==> src/rtl/alu_pkg.sv <==
// Shared types and constants for the ALU compare path.
package alu_pkg;

  // Compare opcode; the 2-bit encoding is fully decoded, so no illegal values exist.
  typedef enum logic [1:0] {
    CMP_EQ = 2'd0,
    CMP_NE = 2'd1,
    CMP_LT = 2'd2,
    CMP_GT = 2'd3
  } cmp_op_t;

  localparam int ALU_WIDTH = 6;

endpackage

==> src/rtl/alu_cmp_fifo.sv <==
// Small first-word-fall-through result FIFO for the compare stream.
// The head is read combinationally so a result is visible the cycle after it is pushed.
module alu_cmp_fifo
#(
  parameter int WIDTH = 6,
  parameter int DEPTH = 4
)
(
  input  logic                     clock,
  input  logic                     reset_n,
  input  logic                     push,
  input  logic [WIDTH-1:0]         push_data,
  input  logic                     pop,
  output logic [WIDTH-1:0]         head,
  output logic [$clog2(DEPTH):0]   count,
  output logic                     empty
);

  localparam int AW = $clog2(DEPTH);
  localparam logic [AW:0] FULL_COUNT = (AW+1)'(DEPTH);

  logic [WIDTH-1:0] mem_reg [DEPTH];
  logic [AW-1:0]    wr_ptr_reg;
  logic [AW-1:0]    rd_ptr_reg;
  logic [AW:0]      count_reg;
  logic [AW:0]      count_next;
  logic             full;
  logic             push_en;
  logic             pop_en;

  assign empty = (count_reg == '0);
  assign full  = (count_reg == FULL_COUNT);

  // A push into a full FIFO is only taken when the head leaves in the same cycle;
  // a pop on an empty FIFO is ignored.
  assign push_en = push && (!full || pop);
  assign pop_en  = pop && !empty;

  // Occupancy bookkeeping; simultaneous push and pop leaves the count unchanged.
  always_comb begin
    count_next = count_reg;
    case ({push_en, pop_en})
      2'b10:   count_next = count_reg + (AW+1)'(1);
      2'b01:   count_next = count_reg - (AW+1)'(1);
      default: count_next = count_reg;
    endcase
  end

  // Pointer and count registers; pointers wrap naturally because DEPTH is a power of two.
  always_ff @(posedge clock) begin
    if (!reset_n) begin
      wr_ptr_reg <= '0;
      rd_ptr_reg <= '0;
      count_reg  <= '0;
    end else begin
      if (push_en) wr_ptr_reg <= wr_ptr_reg + AW'(1);
      if (pop_en)  rd_ptr_reg <= rd_ptr_reg + AW'(1);
      count_reg <= count_next;
    end
  end

  // Storage array; contents need no reset because the head is only trusted when not empty.
  always_ff @(posedge clock) begin
    if (push_en) mem_reg[wr_ptr_reg] <= push_data;
  end

  assign head  = mem_reg[rd_ptr_reg];
  assign count = count_reg;

endmodule

==> src/rtl/alu_cmp_stream.sv <==
// Streaming compare engine: registers one EQ/NE/LT/GT result per accepted request,
// buffers results in a FIFO, and counts true results for debug.
module alu_cmp_stream
  import alu_pkg::*;
#(
  parameter int WIDTH = ALU_WIDTH,
  parameter int DEPTH = 4,
  parameter int CNT_W = 8
)
(
  input  logic             clock,
  input  logic             reset_n,
  input  logic             in_valid,
  output logic             in_ready,
  input  logic [1:0]       in_op,
  input  logic [WIDTH-1:0] A,
  input  logic [WIDTH-1:0] B,
  output logic             out_valid,
  input  logic             out_ready,
  output logic [WIDTH-1:0] result,
  output logic [CNT_W-1:0] true_count,
  input  logic             clear_count
);

  localparam int AW = $clog2(DEPTH);

  logic             cmp_true;
  logic             accept;
  logic             pop;
  logic             s1_valid_reg;
  logic [WIDTH-1:0] s1_res_reg;
  logic [AW:0]      fifo_count;
  logic             fifo_empty;
  logic [WIDTH-1:0] fifo_head;
  logic [AW+1:0]    occupancy;
  logic [CNT_W-1:0] true_count_reg;

  // Unsigned compare of the presented operands, selected by opcode.
  always_comb begin
    cmp_true = 1'b0;
    case (cmp_op_t'(in_op))
      CMP_EQ:  cmp_true = (A == B);
      CMP_NE:  cmp_true = (A != B);
      CMP_LT:  cmp_true = (A < B);
      CMP_GT:  cmp_true = (A > B);
      default: cmp_true = 1'b0;
    endcase
  end

  // Credit check counts the result in flight in stage 1 so its FIFO push can never
  // overflow; it depends on registers only.
  assign occupancy = {1'b0, fifo_count} + (AW+2)'(s1_valid_reg);
  assign in_ready  = (occupancy < (AW+2)'(DEPTH));
  assign accept    = in_valid && in_ready;

  // Stage 1: capture the zero-extended compare result of an accepted request.
  always_ff @(posedge clock) begin
    if (!reset_n) begin
      s1_valid_reg <= 1'b0;
      s1_res_reg   <= '0;
    end else begin
      s1_valid_reg <= accept;
      if (accept) s1_res_reg <= WIDTH'(cmp_true);
    end
  end

  alu_cmp_fifo #(
    .WIDTH (WIDTH),
    .DEPTH (DEPTH)
  ) u_fifo (
    .clock     (clock),
    .reset_n   (reset_n),
    .push      (s1_valid_reg),
    .push_data (s1_res_reg),
    .pop       (pop),
    .head      (fifo_head),
    .count     (fifo_count),
    .empty     (fifo_empty)
  );

  assign out_valid = !fifo_empty;
  assign pop       = out_valid && out_ready;
  assign result    = fifo_empty ? '0 : fifo_head;

  // Saturating count of true results entering the FIFO; clear wins over increment.
  always_ff @(posedge clock) begin
    if (!reset_n || clear_count) begin
      true_count_reg <= '0;
    end else if (s1_valid_reg && s1_res_reg[0] && (true_count_reg != '1)) begin
      true_count_reg <= true_count_reg + CNT_W'(1);
    end
  end

  assign true_count = true_count_reg;

endmodule

==> config.mk <==
export PLATFORM = ihp-sg13g2
export DESIGN_NAME = alu_cmp_stream
export DESIGN_NICKNAME = d
export VERILOG_FILES = /design/src/rtl/alu_pkg.sv /design/src/rtl/alu_cmp_fifo.sv /design/src/rtl/alu_cmp_stream.sv
export SDC_FILE = /design/constraint.sdc
export NUM_CORES = 1
export LEC_CHECK = 0
export ABC_AREA = 1
export BUFFER_PORTS_ARGS = -buffer_cell sg13g2_buf_4
export CAP_MARGIN = 20
export CORE_MARGIN = 25
export CORE_UTILIZATION = 30
export DETAILED_ROUTE_END_ITERATION = 8
export HOLD_SLACK_MARGIN = 0.05
export SYNTH_ARGS = -nofsm -noshare
export SYNTH_HDL_FRONTEND = slang
export SYNTH_HIERARCHICAL = 1
export SYNTH_SLANG_ARGS = --single-unit
==> constraint.sdc <==
create_clock -name clock -period 3.3 [get_ports clock]
set_input_delay 0.33 -clock clock [delete_from_list [all_inputs] [get_ports clock]]
set_output_delay 0.33 -clock clock [all_outputs]
set_load 0.01 [all_outputs]
* Yosys cells after proc, flatten, opt, wreduce, memory -nomap -nowiden *
Memory sizes are Yosys's and may differ from the RTL's. A register that Yosys moved wholly into a read port is not among the register bits.
Cells that the tools add are included.

cells by class
  add/sub/neg operators = 6
  magnitude comparators = 3
  equality and inequality tests = 9
  multiplexer cells = 7
  reduce and logical (&&, ||, !) cells = 14

operators with widths
  kind                                                                          count
  8-bit by 1-bit adder with 8-bit output, second input constant                 1
  8-bit inequality test, second input constant                                  1
  2-bit equality test, second input constant                                    3
  6-bit equality test                                                           1
  6-bit > comparator                                                            1
  1-bit logical AND                                                             6
  6-bit less-than comparator                                                    1
  6-bit two-way mux                                                             1
  6-bit inequality test                                                         1
  3-bit one-hot mux with 2 select lines                                         1
  2-bit by 1-bit adder with 2-bit output, second input constant                 2
  3-bit by 1-bit adder with 4-bit output                                        1
  2-bit by 1-bit equality test with 1-bit output, second input constant         2
  4-bit by 3-bit less-than comparator with 1-bit output, second input constant  1
  2-bit two-way mux                                                             2
  1-bit one-hot mux with 4 select lines                                         1
  3-bit by 1-bit adder with 3-bit output, second input constant                 1
  3-bit equality test, second input constant                                    1
  1-bit zero test                                                               3
  3-bit zero test                                                               1
  3-bit by 1-bit subtractor with 3-bit output, second input constant            1
  2-bit zero test                                                               1
  1-bit logical OR                                                              2
  1-bit two-way mux                                                             2
  2-bit nonzero test                                                            1

word-level totals
  register bits = 17
  memory bits (writable) = 4
  input bits = 19
  output and inout port bits = 16
  logic and storage cells = 46
  memories kept = 1

memory list
  memory          depth  width  rd ports  clocked after Yosys merged registers in  wr ports  RTL line            source
  u_fifo.mem_reg  4      1      1         1                                        1         alu_cmp_fifo.sv:22  logic [WIDTH-1:0] mem_reg [DEPTH];

* Longest topological paths before layout *
Gate-level depths: netlist of the first run.

  depth in word-level cells = 7
  mapped depth = 11
  mapped depth without buffers = 11

* By module *
The synthesis of the first run kept the hierarchy.

by module, submodules not included
  module          instances  cells each  area an instance (um2)  seq. area each (um2)
  alu_cmp_fifo    1          174         2799.4                  1616.6
  alu_cmp_stream  1          120         1366.2                  489.9

* Least setup slack after synthesis of the first run *
OpenSTA, ideal clock, no wires.

  path type = register -> register
  start = register u_fifo.count_reg[0], in the netlist u_fifo/count[0]
  end = memory u_fifo/mem_reg[3][0] in the netlist's numbering
  library setup time = 127 ps
  arrival = 1108 ps
  setup slack = 2065 ps
  cell stages (with the launch flop) = 11
  buffers on the path = 1
  path through = dfrbpq_1 nor2_2 nand2_1 inv_1 nor2b_1 nor2_1 a21oi_2 and2_2 nand2_2 buf_8 o21ai_1

on the way
  cells in the longest elaborated chain, start to end = 7

ends and longest elaborated chain
  element                                  RTL line              source
  start: declaration                       alu_cmp_fifo.sv:25    logic [AW:0] count_reg;
  start signal: assignment                 alu_cmp_fifo.sv:58    count_reg <= count_next;
  3-bit zero test                          alu_cmp_fifo.sv:31    assign empty = (count_reg == '0);
  via fifo_empty                           alu_cmp_stream.sv:33  logic fifo_empty;
  1-bit zero test                          alu_cmp_stream.sv:81  assign out_valid = !fifo_empty;
  1-bit logical AND                        alu_cmp_stream.sv:82  assign pop = out_valid && out_ready;
  via pop                                  alu_cmp_stream.sv:29  logic pop;
  1-bit logical OR                         alu_cmp_fifo.sv:36    assign push_en = push && (!full || pop);
  1-bit logical AND                        alu_cmp_fifo.sv:36
  1-bit two-way mux                        alu_cmp_fifo.sv:64    if (push_en) mem_reg[wr_ptr_reg] <= push_data;
  1-bit two-way mux (not written as such)  alu_cmp_fifo.sv:64
  end: declaration                         alu_cmp_fifo.sv:22

The timed path passes the listed nets, and every way through them passes these cells.

==> results.txt, run 1 <==
On the critical path the largest part of the delay comes from buffers and inverters. The final design instance area without fill is 5120 sq um. STA classifies the critical path endpoint as an output pin. Clock latency on the worst-skew pair, taken at its later pin, is 230 ps. The number of pins with negative max-slew slack in the final report came out at 0. TritonCTS built the clock tree. The number of instances resized during post-cts repair is 0. The run finished with clean final reports. The area growth from synthesis to final layout is 22.8%. The setup total negative slack came out at 0 ps. The number of different library cells used by synthesis comes to 26. The count of filler cells inserted in the layout came out at 869. The leakage component of the power came out at 527 nW.

Wire segments on Metal3 add up to 3280 microns in the final route. The post-route Metal2 wirelength came out at 3900 microns. The transition at the pin with the smallest max-transition slack is 264 ps. The max-fanout violation count is 0.

The post-route core utilization is 38.5%. The largest clock skew in the final design is 3.61 ps. The power density over cell area is 234 nW/um^2. The Yosys step of the flow raised 4 warnings. The total core area came out at 13,300 sq um. The switching power total is 0.227 mW. The number of instances on the worst hold path came out at 3. The clock sink total is 43. The worst register-to-register path begins at u_fifo/count[0].

The worst setup path category is reg -> out. The count of routing violations after the opening detailed-route iteration came out at 87. The clock network power share is 18.8%. The total grt overflow came out at 0. The diode insertion count for antenna repair came out at 0. The floorplan row count came out at 30. The most frequent standard cell in the layout excluding fill and tap cells is sg13g2_nand2_1. The required arrival time at the worst endpoint is 2970 ps. The pin count of the biggest net entering global routing came out at 9. Clock tree synthesis inserted a total of 9 buffers. Clock-pin slew was measured on the worst setup and hold paths at 40 ps. VDD sags by at most 4.31 mV. The switching portion of total power is 19.0%.

In this run, the combinational gates consume 12.6% of the power. For hold timing, the worst endpoint is u_fifo/count[2]. The worst hold path belongs to the class in -> reg.

The design received a total of 0 well taps at floorplan. The net count reported at finish is 403. Traced cell by cell, the critical path runs through inv_1, buf_1, nand2_1, a22oi_1, nor2b_1, buf_4.

The fraction of the yosys area taken by sequential cells is 50.6%. In this run the critical register-to-register path is captured at u_fifo/mem_reg[3][4]. The height of the die came out at 168 microns. The startpoint identified for the worst hold timing path is reset_n. The flip-flop count of the largest register after layout is 24.

Post-CTS timing repair inserted 0 buffers for setup. The top achievable clock speed came out at 650 MHz. The fraction of final layout cells with drive strength greater than 1 is 14.5%. The global placement routability congestion came out at 0.517. Along the worst path, the maximum fanout reaches 7.

The number of global-route vias before repair is 1,928. CTS placed an instance of sg13g2_buf_4 at the clock tree root. The maximum level of the CTS H-tree is 3. The sort of element at the start of the critical path is a flip-flop. The post-detailed-routing wire length is 7360 microns. The highest metal layer carrying signal wires in the routed design is Metal4. The number of iterations in the first detailed-routing pass came out at 4. The global-route wire length before repair is 11,700 microns. The time the final worst path needs with I/O delays and setup is 1540 ps. The number of endpoints failing setup at the final stage is 0. The average cell area after synthesis is 14.2 sq um. For this run, the total global-route usage over all layers was measured as 3.67%. The post-detailed-placement half-perimeter wirelength came out at 6090 microns. Sequential cells burn 68.6% of the power. The data arrival time of the worst path came out at 1210 ps. The cell internal power dissipation is 0.968 mW. The routed wire length on Metal4 is 182 microns.

The final period utilization came out at 46.7%. For this run, design rule violations remaining after detail routing come to 0. The die area came out at 28,200 sq um. The number of top-level design ports came out at 35. The number of cells on the worst reg-to-reg path is 11.

The longest individual stage delay on the worst path is 240 ps. The max-cap check violation count came out at 0. The number of endpoints with negative hold slack in the final report came to 0. Dividing the detail-routed wire length by the instance count gives 19.0 microns. The buffer and inverter count on the worst path came out at 3. After detailed routing, the number of vias per cell comes to 5.05. The tightest slew margin relative to the limit came out at 89.5%. For this configuration, the core starts out at a cell density of 31.4%. The number of antenna violations at the first check in global routing is 0. The overall via count from detail_route is 1,953.

Setup repair after global routing left no endpoint under its margin. The area of the mapped netlist is 4170 sq um. In this run the remaining antenna-violating nets after routing total 0. The post-synthesis instance total came out at 294.

The number of input and output port buffers inserted is 34. The number of hold buffers added after CTS was 0. The cell with the biggest individual delay on the critical path is sg13g2_dfrbpq_1. From left edge to right edge, the die measures 168 microns.

The placed instances occupy a cell area of 4960 sq um. The internal reg-to-reg setup slack came out at 1770 ps. In the layout the commonest cells are sg13g2_nand2_1 (71), sg13g2_buf_4 (43), sg13g2_dfrbpq_1 (43), sg13g2_tiehi (43), sg13g2_inv_1 (39). The post-synthesis register bit count is 43.

The deepest clock path buffer count came out at 2.
==> per-layer routing <==
layer   global-route usage, %  up-vias
Metal4                      0        0
Metal5                      0        -
Metal2                   8.79      823
Metal1                      -     1105
Metal3                   6.18       25
==> synthesized netlist by cell type <==
cell	count	area, sq um
sg13g2_buf_4	1	14.5
sg13g2_nand2b_1	3	27.2
sg13g2_tiehi	2	14.5
sg13g2_nand2_2	6	65.3
sg13g2_a21oi_2	1	14.5
sg13g2_dfrbpq_1	43	2110
sg13g2_nand2_1	71	515
sg13g2_o21ai_1	28	254
sg13g2_tielo	1	7.26
sg13g2_inv_4	1	10.9
sg13g2_xor2_1	2	29.0
sg13g2_nor2_1	29	210
sg13g2_nor2b_1	15	136
sg13g2_inv_1	34	185
sg13g2_buf_2	2	18.1
sg13g2_nor2_2	2	21.8
sg13g2_a22oi_1	6	65.1
sg13g2_and2_2	1	10.9
sg13g2_nor3_1	8	72.6
sg13g2_xnor2_1	4	58.1
sg13g2_buf_1	2	14.5
sg13g2_a21oi_1	18	163
sg13g2_nor2b_2	1	12.7
sg13g2_buf_8	1	23.6
sg13g2_nand3_1	11	99.8
sg13g2_a21o_2	1	14.5
==> worst register-to-register path, delay by kind of cell, from the launching register on <==
kind | cells | stage delay (ps)
buffers and inverters | 2 | 330
flip-flops | 1 | 210
AND/OR/NAND/NOR | 7 | 710
AO/OA/AOI/OAI | 2 | 160
==> worst max-delay path by stage <==
stage,from,end,slack [ps],cells past startpoint
after floorplan,u_fifo/count[0],u_fifo/mem_reg[3][0],2070,10
after detailed placement,u_fifo/count[0],u_fifo/mem_reg[0][0],1800,10
after global routing,u_fifo/count[0],u_fifo/mem_reg[3][4],1580,11
after global placement,u_fifo/count[0],u_fifo/mem_reg[2][3],1850,10
final,flip-flop,result[5],1760,6
after CTS,flip-flop,result[5],1740,6
==> cell families (layout without fill, tap and decap cells) <==
| family | after synthesis | count (layout) | synth area share, % |
|---|---|---|---|
| buf+inv | 41 | 89 | 6.40 |
| other cells | 3 | 48 | 0.523 |
| compound gates | 54 | 54 | 12.3 |
| xor+xnor | 6 | 6 | 2.09 |
| simple gates | 147 | 147 | 28.1 |
| flops | 43 | 43 | 50.6 |
==> cell type report <==
cell class | count | area [sq um] | area share [%]
Tie cell | 48 | 348 | 6.81
Clock inverter | 5 | 27.2 | 0.532
Timing Repair Buffer | 40 | 537 | 10.5
Multi-Input combinational cell | 207 | 1770 | 34.6
Clock buffer | 9 | 131 | 2.55
Sequential cell | 43 | 2110 | 41.2
Inverter | 35 | 196 | 3.83
==> stage by stage <==
step           hold slack [ps]  std cells  total power, mW  setup WS, ps
6_report                   283        387             1.20          1760
5_1_grt                    273        387             1.25          1580
4_1_cts                    276        387             1.21          1740
3_5_place_dp               283        373            0.980          1800
3_3_place_gp               278        373            0.975          1850
2_1_floorplan              267        339            0.919          2070
==> power groups by stage <==
stage	combinational, mW	sequential, mW	clock (mW)
floorplan	0.101	0.818	0
global placement	0.146	0.829	0
detailed placement	0.150	0.830	0
CTS	0.151	0.820	0.235
global route	0.171	0.825	0.253
finish	0.151	0.820	0.225
(Power assumes the default switching activity.)
==> inputs of run 2 (changes only) <==
ABC_AREA = 0   (was 1)
clock period = 1.6 ns   (was 3.3 ns; I/O delays follow)
==> run 2 against run 1 <==
Net effect:
- register-to-register slack lost 1500 ps
- hold slack lost 180 ps
- clock skew grew 2.0 ps
==> results.txt, run 2 <==
The data arrival time of the worst path came to 1450 ps (+240 ps). The distinct cell type count of the synthesized netlist came out at 29 (+12%). The number of cells on the worst reg-to-reg path came out at 6 (-5). The flip-flop count of the largest register after layout came out at 24 (unchanged). Counting instances in the post-synthesis netlist gives the leading cell types as sg13g2_dfrbpq_1 (43), sg13g2_mux2_1 (25), sg13g2_nor2_1 (14), sg13g2_nor2b_1 (14), sg13g2_inv_1 (11). The leakage component of the power was 513 nW (-2.7%). The overall global routing resource usage came to 3.45% (-0.22 points). The fraction of final layout cells with drive strength greater than 1 came out at 16.3% (+1.8 points). The global placement routability congestion came to 0.542 (+4.9%). The time the final worst path needs with I/O delays and setup is 1340 ps. The height of the die is 166 microns (-1.4%). The clock input transition at the sequential cells of the worst setup and hold paths came out at 50 ps (about the same).

The cell with the biggest individual delay on the critical path is sg13g2_nor3_2. The post-CTS setup repair buffer count was 0 (unchanged). CTS placed an instance of sg13g2_buf_4 at the clock tree root.

Setup repair after global routing left no endpoint under its margin. In this run the worst hold path is classified as in -> reg. The number of antenna violations at the first check in global routing came to 0 (unchanged). The final total power is 2.35 mW (+96%).

The count of routing violations after the opening detailed-route iteration is 55 (-37%). The number of global-route vias before repair came to 1,640 (-15%). The area of the mapped netlist is 4010 sq um (-3.8%).

The chip width came out at 166 microns (-1.4%). The per-cell routed wire length came out at 20.8 microns (+9.4%). The number of endpoints failing setup at the final stage came out at 0 (unchanged). The buffer and inverter count on the worst path came to 0 (-3). The floorplan row count came out at 30 (unchanged). The setup total negative slack came out at 0 ps (unchanged). The post-detailed-placement half-perimeter wirelength was 5060 microns (-17%). The worst vdd rail ir drop is 2.87 mV (-34%).

The number of pins with negative max-slew slack in the final report is 0 (unchanged). The run finished with clean final reports. The worst setup path is launched from a flip-flop. STA classifies the critical path endpoint as a flip-flop.

In this run the critical register-to-register path is launched from u_fifo/count[2]. The area share of the leading cell type in the synthesized netlist was 52.6% (+2.0 points). The overall via count from detail_route came out at 1,497 (-23%).

The average cell area after synthesis is 20.2 sq um (+43%). The most frequently used cell type in the post-synthesis netlist is sg13g2_dfrbpq_1. The worst register-to-register path ends at u_fifo/mem_reg[2][2]. Yosys attributes the largest share of cell area to sg13g2_dfrbpq_1 (53%), sg13g2_mux2_1 (11%), sg13g2_mux4_1 (5.7%), sg13g2_nor2b_1 (3.2%), sg13g2_nor2_1 (2.5%). The post-route Metal2 wirelength came out at 3160 microns (-19%). The post-route core utilization came to 39.1% (+0.55 points).

The hold-critical path endpoint is s1_valid_reg. The number of instances resized during post-cts repair came out at 0 (unchanged). The wire length on Metal3 came to 3180 microns (-2.9%). The max-cap check violation count came out at 0 (unchanged). The max-fanout violation count came to 0 (unchanged). The count of filler cells inserted in the layout came out at 829 (-4.6%). The largest fanout on the critical path is 8 (+1). The worst setup path category is reg -> reg. The post-detailed-routing wire length is 6390 microns (-13%). The post-cts hold buffer count is 0 (unchanged). The diode insertion count for antenna repair was 0 (unchanged). TritonCTS built the clock tree.

The net count reported at finish came out at 323 (-20%). The TritonCTS buffer count is 9 (unchanged). The number of iterations in the first detailed-routing pass is 4 (unchanged). The total grt overflow came out at 0 (unchanged). The top achievable clock speed came out at 749 MHz. The worst hold path begins at reset_n. The number of nets still failing antenna checks after routing is 0 (unchanged).

The vias per cell came out at 4.88 (-3.4%). The number of instances on the worst hold path is 2 (-1). The deepest clock path buffer count is 2 (unchanged). The die area is 27,400 sq um (-2.7%). The number of well-tap cells placed is 0 (unchanged). In the synthesized netlist the dominant register cell turns out to be sg13g2_dfrbpq_1. The critical path goes through nor3_1, nor2b_1, nand2b_1, o21ai_1, nor3_2, mux2_1. The effective utilization at floorplan came to 30.8% (-0.57 points). The cell taking the most area after synthesis is sg13g2_dfrbpq_1. The routed wire length on Metal4 is 44 microns (-76%).

The fraction of the yosys area taken by sequential cells was 52.6% (+2.0 points). The clock network latency to the later pin of the worst-skew pair is 230 ps (about the same). The maximum level of the CTS H-tree came out at 3 (unchanged). The longest individual stage delay on the worst path is 300 ps (+60 ps). The pin count of the biggest net entering global routing was 9 (unchanged). The post-synthesis register bit count is 43 (unchanged). The power density over cell area came out at 462 nW/um^2 (+98%).

The number of top-level design ports came to 35 (unchanged). The largest clock skew in the final design was 5.61 ps (+2.00 ps). The required arrival time at the worst endpoint is 1710 ps (-1260 ps). The tightest slew margin relative to the limit came to 86.9% (-2.6 points). The top cell types in the final layout, fill and taps aside, are sg13g2_buf_4 (43), sg13g2_dfrbpq_1 (43), sg13g2_tiehi (43), sg13g2_mux2_1 (25), sg13g2_tielo (20).

The internal reg-to-reg setup slack came to 260 ps (-1510 ps). The clock sink total came out at 43 (unchanged). The Yosys warning count came out at 4 (unchanged). The global-route wire length before repair is 10,400 microns (-11%). The total core area is 13,000 sq um (-2.0%).

Broken down by cell family, the worst path's largest delay share belongs to simple AND/OR/NAND/NOR gates. The number of endpoints with negative hold slack in the final report is 0 (unchanged). The number of design rule violations left after detail routing came to 0 (unchanged). The number of input and output port buffers inserted came out at 34 (unchanged).

The transition at the pin with the smallest max-transition slack came out at 329 ps (+65.8 ps). The final period utilization came out at 83.5%. The area growth from synthesis to layout is 26.9%.

The post-synthesis instance total is 198 (-33%).
[run 2: changes by cell type after synthesis, moves of 12 or more]
cell            change
sg13g2_mux2_1      +25
sg13g2_a21oi_1     -12
sg13g2_nand2_1     -67
sg13g2_o21ai_1     -18
sg13g2_inv_1       -23
sg13g2_nor2_1      -15
[run 2: worst max-delay path by stage]
stage / slack [ps] / cells after the start / start / endpoint
5_1_grt: 110 / 6 / u_fifo/count[2] / u_fifo/mem_reg[2][2]
4_1_cts: 240 / 6 / u_fifo/count[2] / u_fifo/mem_reg[2][2]
3_5_place_dp: 270 / 6 / u_fifo/count[2] / u_fifo/mem_reg[2][2]
6_report: 260 / 6 / u_fifo/count[2] / u_fifo/mem_reg[2][2]
3_3_place_gp: 290 / 6 / u_fifo/count[2] / u_fifo/mem_reg[2][2]
2_1_floorplan: 110 / 7 / u_fifo/count[1] / u_fifo/mem_reg[1][0]
[run 2: power breakdown]
part           internal (mW)  total (mW)  switching [mW]
Clock                  0.216       0.461           0.245
Sequential              1.62        1.67          0.0503
Combinational          0.147       0.220          0.0732
[run 2: logic make-up (layout without fill, tap and decap cells)]
group                     Yosys count  count (layout)  synth area share [%]
and+or+nand+nor                    74              74                  17.8
DFF                                43              43                  52.6
muxes                              31              31                  17.0
AOI/OAI and AO/OA                  20              20                  4.94
buffers and inverters              14              63                  2.45
xor gates and xnor gates           13              13                  4.71
other                               3              63                 0.543
[run 2: layout make-up]
cell class | instances | area [sq um] | area share (%)
clock buffer | 9 | 131 | 2.57
clock inverter | 5 | 27.2 | 0.535
inverter | 11 | 59.9 | 1.18
multi-input combinational | 138 | 1780 | 35.0
sequential | 43 | 2110 | 41.4
tie | 63 | 457 | 8.99
timing repair buffer | 38 | 523 | 10.3
[run 2: per-layer routing]
layer	vias up	share of wire, %	track usage, %
Metal1	877	-	-
Metal3	10	50	6.19
Metal5	-	0	0
Metal2	610	49	7.77
Metal4	0	0.69	0
[run 2: through the flow]
stage,area [sq um],cells,worst slack [ps],hold slack (ps)
after CTS,5080,307,237,87.4
after global routing,5080,307,111,81.8
final,5080,307,265,101
after global placement,4930,293,290,307
after detailed placement,4930,293,267,309
after floorplan,4440,258,114,245
